**config.mk**
```make
export PLATFORM = asap7
export DESIGN_NAME = complement_unit_arbiter
export DESIGN_NICKNAME = d
export VERILOG_FILES = /design/src/rtl/complement_unit_arbiter.sv
export SDC_FILE = /design/constraint.sdc
export NUM_CORES = 1
export LEC_CHECK = 0
export BUFFER_PORTS_ARGS = -buffer_cell BUFx2_ASAP7_75t_R
export CAP_MARGIN = 5
export CORE_UTILIZATION = 39
export CORNER = TC
export CTS_CLUSTER_DIAMETER = 40
export DETAILED_ROUTE_END_ITERATION = 7
export HOLD_SLACK_MARGIN = 6.0
export PLACE_DENSITY = 0.74
export SKIP_CTS_REPAIR_TIMING = 1
export SYNTH_ARGS = -nofsm -noshare
export SYNTH_HDL_FRONTEND = slang
export SYNTH_SLANG_ARGS = --single-unit
```
**constraint.sdc**
```tcl
# times in ps, capacitances in fF
create_clock -name clk -period 330 [get_ports clk]
set_input_delay 0 -clock clk [delete_from_list [all_inputs] [get_ports clk]]
set_output_delay 0 -clock clk [all_outputs]
set_load 3 [all_outputs]
```
**src/rtl/complement_unit_arbiter.sv**
```systemverilog
// Two-requester round-robin arbiter sharing one complement unit; one transaction in flight.
// Optional WAIT watchdog (ERR state, err flag) is compiled in by defining ARB_WATCHDOG_EN.
module complement_unit_arbiter #(
  parameter int unsigned TIMEOUT  = 8,
  parameter logic        CI_VALUE = 1'b0
) (
  input  logic       clk,
  input  logic       rst,
  input  logic       req0,
  input  logic [3:0] a0,
  input  logic [3:0] b0,
  input  logic       req1,
  input  logic [3:0] a1,
  input  logic [3:0] b1,
  output logic       ack0,
  output logic       ack1,
  output logic [3:0] result,
  output logic       err,
  output logic       busy,
  output logic       unit_sel,
  output logic [3:0] unit_a,
  output logic [3:0] unit_b,
  output logic       unit_ci,
  input  logic [3:0] unit_sum,
  input  logic       unit_finish
);

  if (TIMEOUT < 2 || TIMEOUT > 15) begin : g_timeout_range
    $error("complement_unit_arbiter: TIMEOUT must be in 2..15");
  end

`ifdef ARB_WATCHDOG_EN
  typedef enum logic [2:0] {S_IDLE, S_START, S_WAIT, S_DONE, S_ERR} state_t;
`else
  typedef enum logic [2:0] {S_IDLE, S_START, S_WAIT, S_DONE} state_t;
`endif

  state_t     state_q, state_d;
  logic [3:0] opa_q, opa_d;
  logic [3:0] opb_q, opb_d;
  logic       gnt_q, gnt_d;
  logic       last_q, last_d;
  logic [3:0] result_q, result_d;
  logic       win;
  logic       ack_phase;

`ifdef ARB_WATCHDOG_EN
  localparam logic [3:0] CNT_LAST = 4'(TIMEOUT - 1);
  logic [3:0] cnt_q, cnt_d;
  logic       err_q, err_d;
`endif

  always_ff @(posedge clk or posedge rst) begin
    if (rst) begin
      state_q  <= S_IDLE;
      opa_q    <= '0;
      opb_q    <= '0;
      gnt_q    <= 1'b0;
      last_q   <= 1'b1;
      result_q <= '0;
`ifdef ARB_WATCHDOG_EN
      cnt_q    <= '0;
      err_q    <= 1'b0;
`endif
    end else begin
      state_q  <= state_d;
      opa_q    <= opa_d;
      opb_q    <= opb_d;
      gnt_q    <= gnt_d;
      last_q   <= last_d;
      result_q <= result_d;
`ifdef ARB_WATCHDOG_EN
      cnt_q    <= cnt_d;
      err_q    <= err_d;
`endif
    end
  end

  always_comb begin
    state_d  = state_q;
    opa_d    = opa_q;
    opb_d    = opb_q;
    gnt_d    = gnt_q;
    last_d   = last_q;
    result_d = result_q;
    win      = 1'b0;
`ifdef ARB_WATCHDOG_EN
    cnt_d    = cnt_q;
    err_d    = err_q;
`endif
    case (state_q)
      S_IDLE: begin
        if (req0 || req1) begin
          // On a tie the requester not granted last wins.
          win    = (req0 && req1) ? ~last_q : req1;
          gnt_d  = win;
          last_d = win;
          opa_d  = win ? a1 : a0;
          opb_d  = win ? b1 : b0;
`ifdef ARB_WATCHDOG_EN
          err_d  = 1'b0;
`endif
          state_d = S_START;
        end
      end
      S_START: begin
`ifdef ARB_WATCHDOG_EN
        cnt_d = '0;
`endif
        state_d = S_WAIT;
      end
      S_WAIT: begin
        if (unit_finish) begin
          result_d = unit_sum;
          state_d  = S_DONE;
        end
`ifdef ARB_WATCHDOG_EN
        else if (cnt_q == CNT_LAST) begin
          // Flag and clear result on entry so ERR presents them with its ack.
          err_d    = 1'b1;
          result_d = '0;
          state_d  = S_ERR;
        end else begin
          cnt_d = cnt_q + 4'd1;
        end
`endif
      end
      S_DONE: state_d = S_IDLE;
`ifdef ARB_WATCHDOG_EN
      S_ERR:  state_d = S_IDLE;
`endif
      default: state_d = S_IDLE;
    endcase
  end

`ifdef ARB_WATCHDOG_EN
  assign ack_phase = (state_q == S_DONE) || (state_q == S_ERR);
  assign err       = err_q;
`else
  assign ack_phase = (state_q == S_DONE);
  assign err       = 1'b0;
`endif

  assign ack0     = ack_phase && !gnt_q;
  assign ack1     = ack_phase &&  gnt_q;
  assign busy     = (state_q != S_IDLE);
  assign unit_sel = (state_q == S_START);
  assign unit_a   = opa_q;
  assign unit_b   = opb_q;
  assign unit_ci  = CI_VALUE;
  assign result   = result_q;

endmodule

```
# == After elaboration in Yosys (flattened, before gate mapping) ==
# Index checks and enable logic that the tools add are counted.
# word_totals
reg_bits,17
inputBits,25
out_inout_bits,18
elab_cells,28
# classes
eq_ne,5
n_mux,6
bitwise_logic,1
reduce_logical,10
# op_table
cell,n
$pmux 3 s3,1
$mux 4,2
$eq 3x2->1 const B,2
$mux 3,2
$reduce_and 2->1,3
$ne 2x2->1 const B,2
$eq 3x1->1 const B,1
$logic_and 1x1->1,3
$logic_not 3->1,1
$reduce_bool 3->1,1
$logic_not 1->1,1
$logic_or 1x1->1,1
$mux 1,1
$not 1->1,1

# == Longest topological paths before layout ==
# Gate-level depths: netlist (run 1).
# depth
depth_word,3
depth_mapped,7
ltp_nobuf,4

# == Worst setup path before layout (run 1) ==
# OpenSTA, ideal clock, no wires.
# synth_timing
kind,reg-to-reg
startpoint,register state_q[0]
endpoint,register opb_q[0] (netlist: unit_b[0])
setup_ps,28.5
arrival_ps,194.3
required_time_ps,301.5
path_slack_ps,107.2
stages_incl_launch_ff,7
path_buffers,2
period_less_slack_ps,222.8
cell_sequence,DFFASRHQNx1 -> NAND2x2 -> AO21x2 -> BUFx12f -> BUFx12f -> AOI21x1 -> AOI22x1
# synth_between
elab_chain_len,2
# synth_rtl
item,line_no,source
start: declaration,38,"state_t state_q, state_d;"
start signal: assignment,66,state_q <= state_d;
$logic_not 3->1,91,case (state_q)
$reduce_and 2->1 (no source line),-,
end signal: assignment,68,opb_q <= opb_d;
end: declaration,40,"logic [3:0] opb_q, opb_d;"
# Every way passes these cells.
# A chain may end at the register's enable or synchronous reset.

# == Final worst setup path (run 1) ==
# layout_timing
startpoint,register state_q[1]
endpoint,register opb_q[0] (netlist: unit_b[0])
# The elaborated chain is that of the path after synthesis.

==> results of run 1 <==
final cells by class:
type / count / area share
flip-flops and latches: 16 / 0.300
inverters: 21 / 0.0455
repair buffers: 82 / 0.296
multi-input cells: 44 / 0.239
tie cells: 18 / 0.0390
clock buffers: 4 / 0.0195
well taps: 42 / 0.0606
sequential cells by signal (all words and copies together) (netlist names):
name / count
gnt_q: 1
unit_b: 4
result: 4
last_q: 1
unit_a: 4
state_q: 2
synth_stat cells, drive strengths merged:
cell type,number,share of area
INV,21,0.071
DFFASRHQN,16,0.47
NAND2,14,0.099
AOI21,8,0.072
AOI22,8,0.090
BUF,8,0.083
OA21,5,0.039
AO21,2,0.015
AO32,2,0.018
OR3,2,0.013
AND2,1,0.0067
AND3,1,0.0067
TIEHI,1,0.0034
TIELO,1,0.0034
XOR2,1,0.012
cells by family after synthesis:
logic type,Yosys count,share of synthesized area
buf+inv,29,0.154
xor+xnor,1,0.0124
other cells,2,0.00674
flops,16,0.467
simple gates,18,0.126
compound gates,25,0.234
metal layers:
layer  vias to the layer above  GRT usage  wire, µm
M1                         451          -         -
M2                         549     0.0992        91
M3                          53      0.102       147
M4                          19     0.0413        30
M5                           0     0.0109         9
M6                           0          0         0
M7                           -          0         0
cell usage in the layout, fill, tap and decap left out, drive strengths merged:
cell / instances
OR3: 2
TIEHI: 16
AND2: 1
AO32: 2
AND3: 1
INV: 21
NAND2: 14
AO21: 2
AOI21: 8
AOI22: 8
BUF: 86
DFFASRHQN: 16
XOR2: 1
TIELO: 2
OA21: 5
worst min-delay path by stage:
stage                 from                endpoint  cells past startpoint
2_1_floorplan        b1[0]   unit_b[0]$_DFFE_PP0P_                      2
3_3_place_gp   unit_sum[2]   result[2]$_DFFE_PP0P_                      2
3_5_place_dp   unit_sum[0]   result[0]$_DFFE_PP0P_                      2
4_1_cts        unit_sum[0]   result[0]$_DFFE_PP0P_                      2
5_1_grt        unit_sum[0]   result[0]$_DFFE_PP0P_                      4
6_report       unit_finish  state_q[0]$_DFFE_PP0P_                      4
report_power, final:
part	switching (mW)	internal (mW)
logic	0.0995	0.0924
registers	0.0273	0.102
clock network	0.0179	0.0195
total	0.145	0.214
critical path: cells and delay by family, from the launching register on:
| family | cells | cell delay [ps] |
|---|---|---|
| and+or+nand+nor | 1 | 25 |
| buffers and inverters | 1 | 24 |
| AOI/OAI and AO/OA | 3 | 108 |
| DFF | 1 | 91 |
==> summary.txt, run 1 <==
Layout
  – Area Overhead vs Synth: 55.6%
  – Storage cell area: 6.07 µm²
  – Multi-input gate area: 4.83 µm²
  – Layout fillers: 194
  – Non-filler cells, final: 227
  – Final instance area: 20.2 µm²
  – Nets: 211
  – Final core utilization: 0.622
  – Share of layout cells above drive strength 1: 0.514
  – Number of antenna diodes: 0

Routing
  – DRC violations left: 0
  – Final antenna-violating net count: 0
  – Average routed wire per standard cell: 1.23 µm
  – DRT Wirelength: 279 µm
  – DR iter-0 viols: 19
  – DRT Pass-1 Iters: 2
  – Vias/cell: 4.72
  – DR vias: 1,072

Synthesis
  – Seq cells post-synth: 16
  – Syn_area_per_cell: 0.143 µm²
  – Cell variety after synth: 20
  – Mapped Area: 13.0 µm²
  – Mapped Cells: 91
  – Synth warn: 1
  – Register area share after synthesis: 0.467

Place
  – Placed Instance Area: 16.7 µm²
  – Gpl congestion: 0.515
  – Placed insts: 181
  – Hpwl dp: 192 µm
  – Pre-CTS setup slack: 85.6 ps
  – IO buf count: 40

Timing
  – Slew @ Worst Pin: 135 ps
  – Fin Clk Skew: 3.29 ps
  – Slew Viols, Final: 0
  – Slew HR: 0.579
  – Min setup slack post-route: 60.7 ps
  – Hold slack: 7.80 ps
  – Final worst path period need: 269 ps
  – Fmax: 3710 MHz
  – RSZ-0062 raised after global routing: no
  – Final-report hold violation count: 0
  – Period utilization: 0.816
  – Final setup viols: 0
  – Setup TNS: 0 ps

Critical path
  – Cell Chain, Critical Path: NAND2x2 > AO21x2 > AOI21x1 > AOI22x1 > BUFx2
  – R2R Setup Slk: 61 ps
  – CP endpoint: unit_b[0]$_DFFE_PP0P_
  – Worst path slowest cell: DFFASRHQNx1
  – Crit. End Element: register
  – Reg-to-reg critical path endpoint: unit_b[0]$_DFFE_PP0P_
  – Worst flop-to-flop path startpoint: state_q[1]$_DFFE_PP0P_
  – Max stage delay on crit path: 91 ps
  – Worst reg2reg path depth: 5
  – Crit path required time: 357 ps
  – Startpoint type of the worst setup path: register
  – Max FO, Critical Path: 19
  – CP Class: register to register
  – Crit. Startpoint: state_q[1]$_DFFE_PP0P_
  – Arr. time, crit path: 297 ps

Global route
  – First-pass GRT wire length: 395 µm
  – Total GRT Usage: 0.0516
  – Vias in the first global route: 953
  – Largest net degree at the start of global routing: 20
  – GRT Residual Overflow: 0

Clock network
  – Htree depth: 1
  – Worst skew pair latency: 43 ps
  – CTS Buf Count: 3
  – CTS max path bufs: 2
  – CTS root buf: BUFx2
  – Clock sinks: 16
  – Clk slew on worst S/H paths: 28 ps
  – CTS tree: done

Flow run
  – Max_cap viols: 0

Die
  – Starting density of the core: 0.400
  – Total Die Area: 60.3 µm²
  – # IOs: 43
  – Num rows: 21
  – Die height: 7.77 µm
  – DIE WIDTH: 7.77 µm
  – Core area: 32.5 µm²

Power and ir drop
  – Tot Pwr: 359 µW
  – Maximum VDD drop: 9.61 mV
  – Cell leakage power: 13.1 nW
  – Pwr Density: 17,800 nW/µm²

Min path
  – Worst Hold Class: input port to register

Outcome
  – Status: completed
No activity file was read; power rests on OpenSTA's default activity.
==> run 2: changes to the inputs <==
PLACE_DENSITY = 0.77   (was 0.74)
clock period = 245 ps   (was 330 ps; I/O delays follow)
==> summary.txt, run 2 (synthesized netlist as in run 1, its figures left out) <==
Layout
  – Storage cell area: 6.07 µm² (unchanged)
  – Multi-input gate area: 4.83 µm² (unchanged)
  – Commonest non-fill, non-tap cell in the layout: BUFx2 (unchanged)
  – Most frequent cells in the layout: BUFx2 (85), INVx1 (21), DFFASRHQNx1 (16), TIEHIx1 (16), NAND2x1 (13) (unchanged)
  – Share of layout cells above drive strength 1: 0.519 (was 0.514)
  – Final core utilization: 0.629 (was 0.622)
  – Area Overhead vs Synth: 57.4% (was 55.6%)
  – Layout fillers: 179 (was 194)
  – Nets: 213 (was 211)
  – Number of antenna diodes: 0 (unchanged)
  – Final instance area: 20.4 µm² (was 20.2 µm²)

Routing
  – M2 wire length: 86 µm (was 91 µm)
  – DRC violations left: 0 (unchanged)
  – DR vias: 1,131 (was 1,072)
  – Vias/cell: 4.94 (was 4.72)
  – Final antenna-violating net count: 0 (unchanged)
  – M4 routed WL: 25 µm (was 30 µm)
  – Average routed wire per standard cell: 1.23 µm (about the same)
  – DRT Pass-1 Iters: 2 (unchanged)
  – DRT Wirelength: 281 µm (was 279 µm)
  – DR iter-0 viols: 37 (was 19)
  – M3 WL: 142 µm (was 147 µm)

Timing
  – Final-report hold violation count: 0 (unchanged)
  – Slew Viols, Final: 0 (unchanged)
  – Fmax: 4340 MHz (was 3710 MHz)
  – Slew HR: 0.567 (was 0.579)
  – Final worst path period need: 231 ps (was 269 ps)
  – Final setup viols: 0 (unchanged)
  – Min setup slack post-route: 14.5 ps (was 60.7 ps)
  – Period utilization: 0.941 (was 0.816)
  – Slew @ Worst Pin: 139 ps (was 135 ps)
  – Hold slack: 7.41 ps (was 7.80 ps)
  – Setup TNS: 0 ps (unchanged)
  – RSZ-0062 raised after global routing: no (unchanged)
  – Fin Clk Skew: 3.12 ps (was 3.29 ps)

Critical path
  – Arr. time, crit path: 260 ps (was 297 ps)
  – Max FO, Critical Path: 19 (unchanged)
  – Worst reg2reg path depth: 6 (was 5)
  – Startpoint type of the worst setup path: register (unchanged)
  – Crit. End Element: register (unchanged)
  – Reg-to-reg critical path endpoint: unit_a[1]$_DFFE_PP0P_ (was unit_b[0]$_DFFE_PP0P_)
  – R2R Setup Slk: 14 ps (was 61 ps)
  – Worst flop-to-flop path startpoint: state_q[0]$_DFFE_PP0P_ (was state_q[1]$_DFFE_PP0P_)
  – CP Class: register to register (unchanged)
  – Crit path required time: 274 ps (was 357 ps)

Min path
  – Worst Hold Depth: 4 (unchanged)
  – Worst Hold Class: input port to register (unchanged)
  – Worst hold path endpoint: result[1]$_DFFE_PP0P_ (was state_q[0]$_DFFE_PP0P_)
  – Min-delay src: unit_sum[1] (was unit_finish)

Global route
  – Largest net degree at the start of global routing: 20 (unchanged)
  – GRT Residual Overflow: 0 (unchanged)
  – First-pass GRT wire length: 400 µm (was 395 µm)
  – Vias in the first global route: 1,034 (was 953)
  – Total GRT Usage: 0.0529 (was 0.0516)

Power and ir drop
  – Maximum VDD drop: 12.9 mV (was 9.61 mV)
  – Seq pwr share: 0.349 (was 0.361)
  – Power Internal: 295 µW (was 214 µW)
  – Clock power share: 0.104 (about the same)
  – Switching share of power: 0.400 (was 0.403)
  – Comb power frac: 0.547 (was 0.535)
  – Pwr Density: 24,100 nW/µm² (was 17,800 nW/µm²)
  – Switch Pwr: 197 µW (was 145 µW)
  – Cell leakage power: 13.5 nW (was 13.1 nW)

Die
  – # IOs: 43 (unchanged)
  – Die height: 7.77 µm (unchanged)
  – Core area: 32.5 µm² (unchanged)
  – Num rows: 21 (unchanged)
  – Total Die Area: 60.3 µm² (unchanged)
  – Starting density of the core: 0.400 (unchanged)
  – DIE WIDTH: 7.77 µm (unchanged)

Flow run
  – Max_cap viols: 0 (unchanged)

Place
  – Gpl congestion: 0.481 (was 0.515)
  – Placed Instance Area: 17.0 µm² (was 16.7 µm²)
  – IO buf count: 40 (unchanged)
  – Pre-CTS setup slack: 19.1 ps (was 85.6 ps)
  – Hpwl dp: 200 µm (was 192 µm)

Clock network
  – CTS max path bufs: 2 (unchanged)
  – Htree depth: 1 (unchanged)
  – Worst skew pair latency: 44 ps (was 43 ps)
  – CTS tree: done (unchanged)
  – CTS root buf: BUFx2 (unchanged)
  – Clk slew on worst S/H paths: 29 ps (was 28 ps)
  – CTS Buf Count: 3 (unchanged)
  – Clock sinks: 16 (unchanged)

Outcome
  – Status: completed (unchanged)
-- run 2: changes by cell type in the layout (fill, tap and decap cells not counted) --
cell,previous run,this run
BUFx3,0,1
BUFx6f,0,1
-- run 2: worst max path at each step --
stage                           start               endpoint  slack [ps]
3_3_place_gp   state_q[0]$_DFFE_PP0P_  result[2]$_DFFE_PP0P_          25
3_5_place_dp   state_q[0]$_DFFE_PP0P_  result[0]$_DFFE_PP0P_          19
4_1_cts        state_q[0]$_DFFE_PP0P_  result[1]$_DFFE_PP0P_          15
5_1_grt        state_q[0]$_DFFE_PP0P_  unit_b[2]$_DFFE_PP0P_           7
6_report       state_q[0]$_DFFE_PP0P_  unit_a[1]$_DFFE_PP0P_          14
2_1_floorplan  state_q[0]$_DFFE_PP0P_  unit_b[0]$_DFFE_PP0P_          22
-- run 2: worst max-delay path, cell delays in order (launching register included) --
cell	delay (ps)
DFFASRHQNx1	87
NAND2x2	20
AO21x2	21
BUFx6f	29
AOI21x1	17
AOI22x1	15
BUFx2	21
-- run 2: routing by layer --
| metal | global-route usage | part of all wire |
|---|---|---|
| M2 | 0.0938 | 0.31 |
| M3 | 0.108 | 0.51 |
| M4 | 0.0252 | 0.089 |
| M5 | 0.0342 | 0.093 |
| M6 | 0 | 0 |
| M7 | 0 | 0 |
-- run 2: power by group through the flow --
stage / sequential [mW] / clock, mW / combinational (mW)
floorplan: 0.168 / 0 / 0.201
global placement: 0.174 / 0 / 0.231
detailed placement: 0.175 / 0 / 0.234
CTS: 0.172 / 0.0510 / 0.235
global route: 0.175 / 0.0533 / 0.282
finish: 0.172 / 0.0511 / 0.269
-- run 2: layout make-up --
| cell class | instances | area share |
|---|---|---|
| tie | 18 | 0.0385 |
| clock buffer | 4 | 0.0193 |
| sequential | 16 | 0.297 |
| tap | 42 | 0.0600 |
| timing repair buffer | 84 | 0.304 |
| inverter | 21 | 0.0450 |
| multi-input combinational | 44 | 0.236 |
-- run 2: metrics by stage --
step | power [mW] | cells
floorplan | 0.369 | 107
global placement | 0.405 | 183
detailed placement | 0.409 | 183
CTS | 0.458 | 187
global route | 0.510 | 229
finish | 0.492 | 229
==> run 3: changes to the inputs <==
CTS_BUF_LIST = BUFx8_ASAP7_75t_R   (was default)
SETUP_SLACK_MARGIN = 30.0   (was default)
==> summary.txt, run 3 (synthesized netlist as in run 1, its figures left out) <==
Power and ir drop
  – Seq pwr share: 0.328 (was 0.349)
  – Clock power share: 0.156 (was 0.104)
  – Cell leakage power: 14.5 nW (was 13.5 nW)
  – Comb power frac: 0.516 (was 0.547)
  – Power Internal: 316 µW (was 295 µW)
  – Maximum VDD drop: 14.3 mV (was 12.9 mV)
  – Switching share of power: 0.388 (was 0.400)
  – Pwr Density: 24,500 nW/µm² (was 24,100 nW/µm²)
  – Switch Pwr: 200 µW (was 197 µW)
  – Tot Pwr: 517 µW (was 492 µW)

Routing
  – M4 routed WL: 31 µm (was 25 µm)
  – DRC violations left: 0 (unchanged)
  – Vias/cell: 5.16 (was 4.94)
  – Average routed wire per standard cell: 1.31 µm (was 1.23 µm)
  – Final antenna-violating net count: 0 (unchanged)
  – DR iter-0 viols: 17 (was 37)
  – DRT Pass-1 Iters: 2 (unchanged)
  – M3 WL: 148 µm (was 142 µm)
  – M2 wire length: 101 µm (was 86 µm)
  – DR vias: 1,197 (was 1,131)
  – DRT Wirelength: 305 µm (was 281 µm)

Die
  – Die height: 7.77 µm (unchanged)
  – Num rows: 21 (unchanged)
  – Core area: 32.5 µm² (unchanged)
  – Starting density of the core: 0.400 (unchanged)
  – Total Die Area: 60.3 µm² (unchanged)
  – # IOs: 43 (unchanged)
  – DIE WIDTH: 7.77 µm (unchanged)

Critical path
  – Crit path required time: 269 ps (was 274 ps)
  – Cell Chain, Critical Path: BUFx6f > NAND2x2 > AO21x2 > BUFx4f > AOI21x1 > AOI22x1 (was NAND2x2 > AO21x2 > BUFx6f > AOI21x1 > AOI22x1 > BUFx2)
  – Worst reg2reg path depth: 6 (unchanged)
  – Max stage delay on crit path: 61 ps (was 87 ps)
  – Crit. Startpoint: state_q[0]$_DFFE_PP0P_ (unchanged)
  – CP bufs+invs: 2 (unchanged)
  – Worst flop-to-flop path startpoint: state_q[0]$_DFFE_PP0P_ (unchanged)
  – CP Class: register to register (unchanged)
  – Max FO, Critical Path: 11 (was 19)
  – Startpoint type of the worst setup path: register (unchanged)
  – Reg-to-reg critical path endpoint: unit_a[0]$_DFFE_PP0P_ (was unit_a[1]$_DFFE_PP0P_)
  – Worst path slowest cell: DFFASRHQNx1 (unchanged)
  – Arr. time, crit path: 233 ps (was 260 ps)
  – R2R Setup Slk: 35 ps (was 14 ps)
  – Crit. End Element: register (unchanged)
  – Crit path max-delay family: flip-flops (unchanged)

Place
  – Gpl congestion: 0.492 (was 0.481)
  – Placed Instance Area: 16.9 µm² (was 17.0 µm²)
  – IO buf count: 40 (unchanged)
  – Hpwl dp: 210 µm (was 200 µm)

Flow run
  – Max_cap viols: 0 (unchanged)

Global route
  – GRT Residual Overflow: 0 (unchanged)
  – Total GRT Usage: 0.0559 (was 0.0529)
  – Vias in the first global route: 1,020 (was 1,034)
  – Largest net degree at the start of global routing: 17 (was 20)
  – First-pass GRT wire length: 422 µm (was 400 µm)

Timing
  – Setup TNS: 0 ps (unchanged)
  – Final setup viols: 0 (unchanged)
  – Fmax: 4770 MHz (was 4340 MHz)
  – RSZ-0062 raised after global routing: no (unchanged)
  – Fin Clk Skew: 1.77 ps (was 3.12 ps)
  – Final-report hold violation count: 0 (unchanged)
  – Slew @ Worst Pin: 138 ps (was 139 ps)
  – Slew HR: 0.569 (was 0.567)
  – Period utilization: 0.856 (was 0.941)
  – Slew Viols, Final: 0 (unchanged)
  – Final worst path period need: 210 ps (was 231 ps)

Clock network
  – Clock sinks: 16 (unchanged)
  – CTS Buf Count: 3 (unchanged)
  – CTS root buf: BUFx8 (was BUFx2)
  – CTS tree: done (unchanged)
  – CTS max path bufs: 2 (unchanged)
  – Htree depth: 1 (unchanged)
  – Worst skew pair latency: 44 ps (about the same)
  – Clk slew on worst S/H paths: 14 ps (was 29 ps)

Layout
  – Nets: 216 (was 213)
  – Commonest non-fill, non-tap cell in the layout: BUFx2 (unchanged)
  – Number of antenna diodes: 0 (unchanged)
  – Share of layout cells above drive strength 1: 0.532 (was 0.519)
  – Layout fillers: 172 (was 179)
  – Final instance area: 21.1 µm² (was 20.4 µm²)
  – Final core utilization: 0.650 (was 0.629)
  – Most frequent cells in the layout: BUFx2 (82), INVx1 (20), DFFASRHQNx1 (16), TIEHIx1 (16), NAND2x1 (13) (was BUFx2 (85), INVx1 (21), DFFASRHQNx1 (16), TIEHIx1 (16), NAND2x1 (13))
  – Area Overhead vs Synth: 62.7% (was 57.4%)

Min path
  – Worst Hold Class: input port to async pin (was input port to register)

Outcome
  – Status: completed (unchanged)
-- run 3: cell types whose count changed in the layout (fill, tap and decap cells not counted), sizes merged --
cell / delta
OR3: +1
BUF: +2
-- run 3: metrics by stage --
| stage | hold slack, ps | setup WS [ps] | cells |
|---|---|---|---|
| after floorplan | 9.10 | 22.2 | 107 |
| after global placement | 27.2 | 21.7 | 183 |
| after detailed placement | 27.2 | 17.2 | 183 |
| after CTS | -20.6 | 17.6 | 187 |
| after global routing | 6.64 | 30.6 | 232 |
| final | 2.87 | 35.4 | 232 |
-- run 3: tightest hold or removal path, stage by stage --
cell and delay [ps]:
BUFx2 15, BUFx2 17, INVx1 53
-- run 3: area by class of cell --
class	instances	area, µm²	share of cell area
Clock buffer	4	0.700	0.0331
Inverter	21	0.933	0.0442
Multi-Input combinational cell	45	4.93	0.233
Sequential cell	16	6.07	0.287
Tap cell	42	1.22	0.0580
Tie cell	18	0.787	0.0373
Timing Repair Buffer	86	6.47	0.307
-- run 3: per-layer routing --
metal | track usage | share of wire | up-vias
M7 | 0 | 0 | -
M4 | 0.0259 | 0.10 | 30
M5 | 0.0305 | 0.082 | 0
M6 | 0 | 0 | 0
M3 | 0.116 | 0.49 | 85
M2 | 0.102 | 0.33 | 619
M1 | - | - | 463
-- run 3: power groups by stage --
stage / logic, mW / registers [mW] / clock network, mW
final: 0.267 / 0.170 / 0.0805
after global routing: 0.279 / 0.172 / 0.0831
after CTS: 0.230 / 0.176 / 0.0807
after detailed placement: 0.229 / 0.178 / 0
after global placement: 0.225 / 0.176 / 0
after floorplan: 0.201 / 0.168 / 0
-- run 3: worst max path at each step --
stage / endpoint / cells after the start
floorplan: unit_b[0]$_DFFE_PP0P_ / 6
global placement: unit_b[2]$_DFFE_PP0P_ / 5
detailed placement: unit_b[2]$_DFFE_PP0P_ / 5
CTS: result[0]$_DFFE_PP0P_ / 4
global route: unit_b[1]$_DFFE_PP0P_ / 6
finish: unit_a[0]$_DFFE_PP0P_ / 6
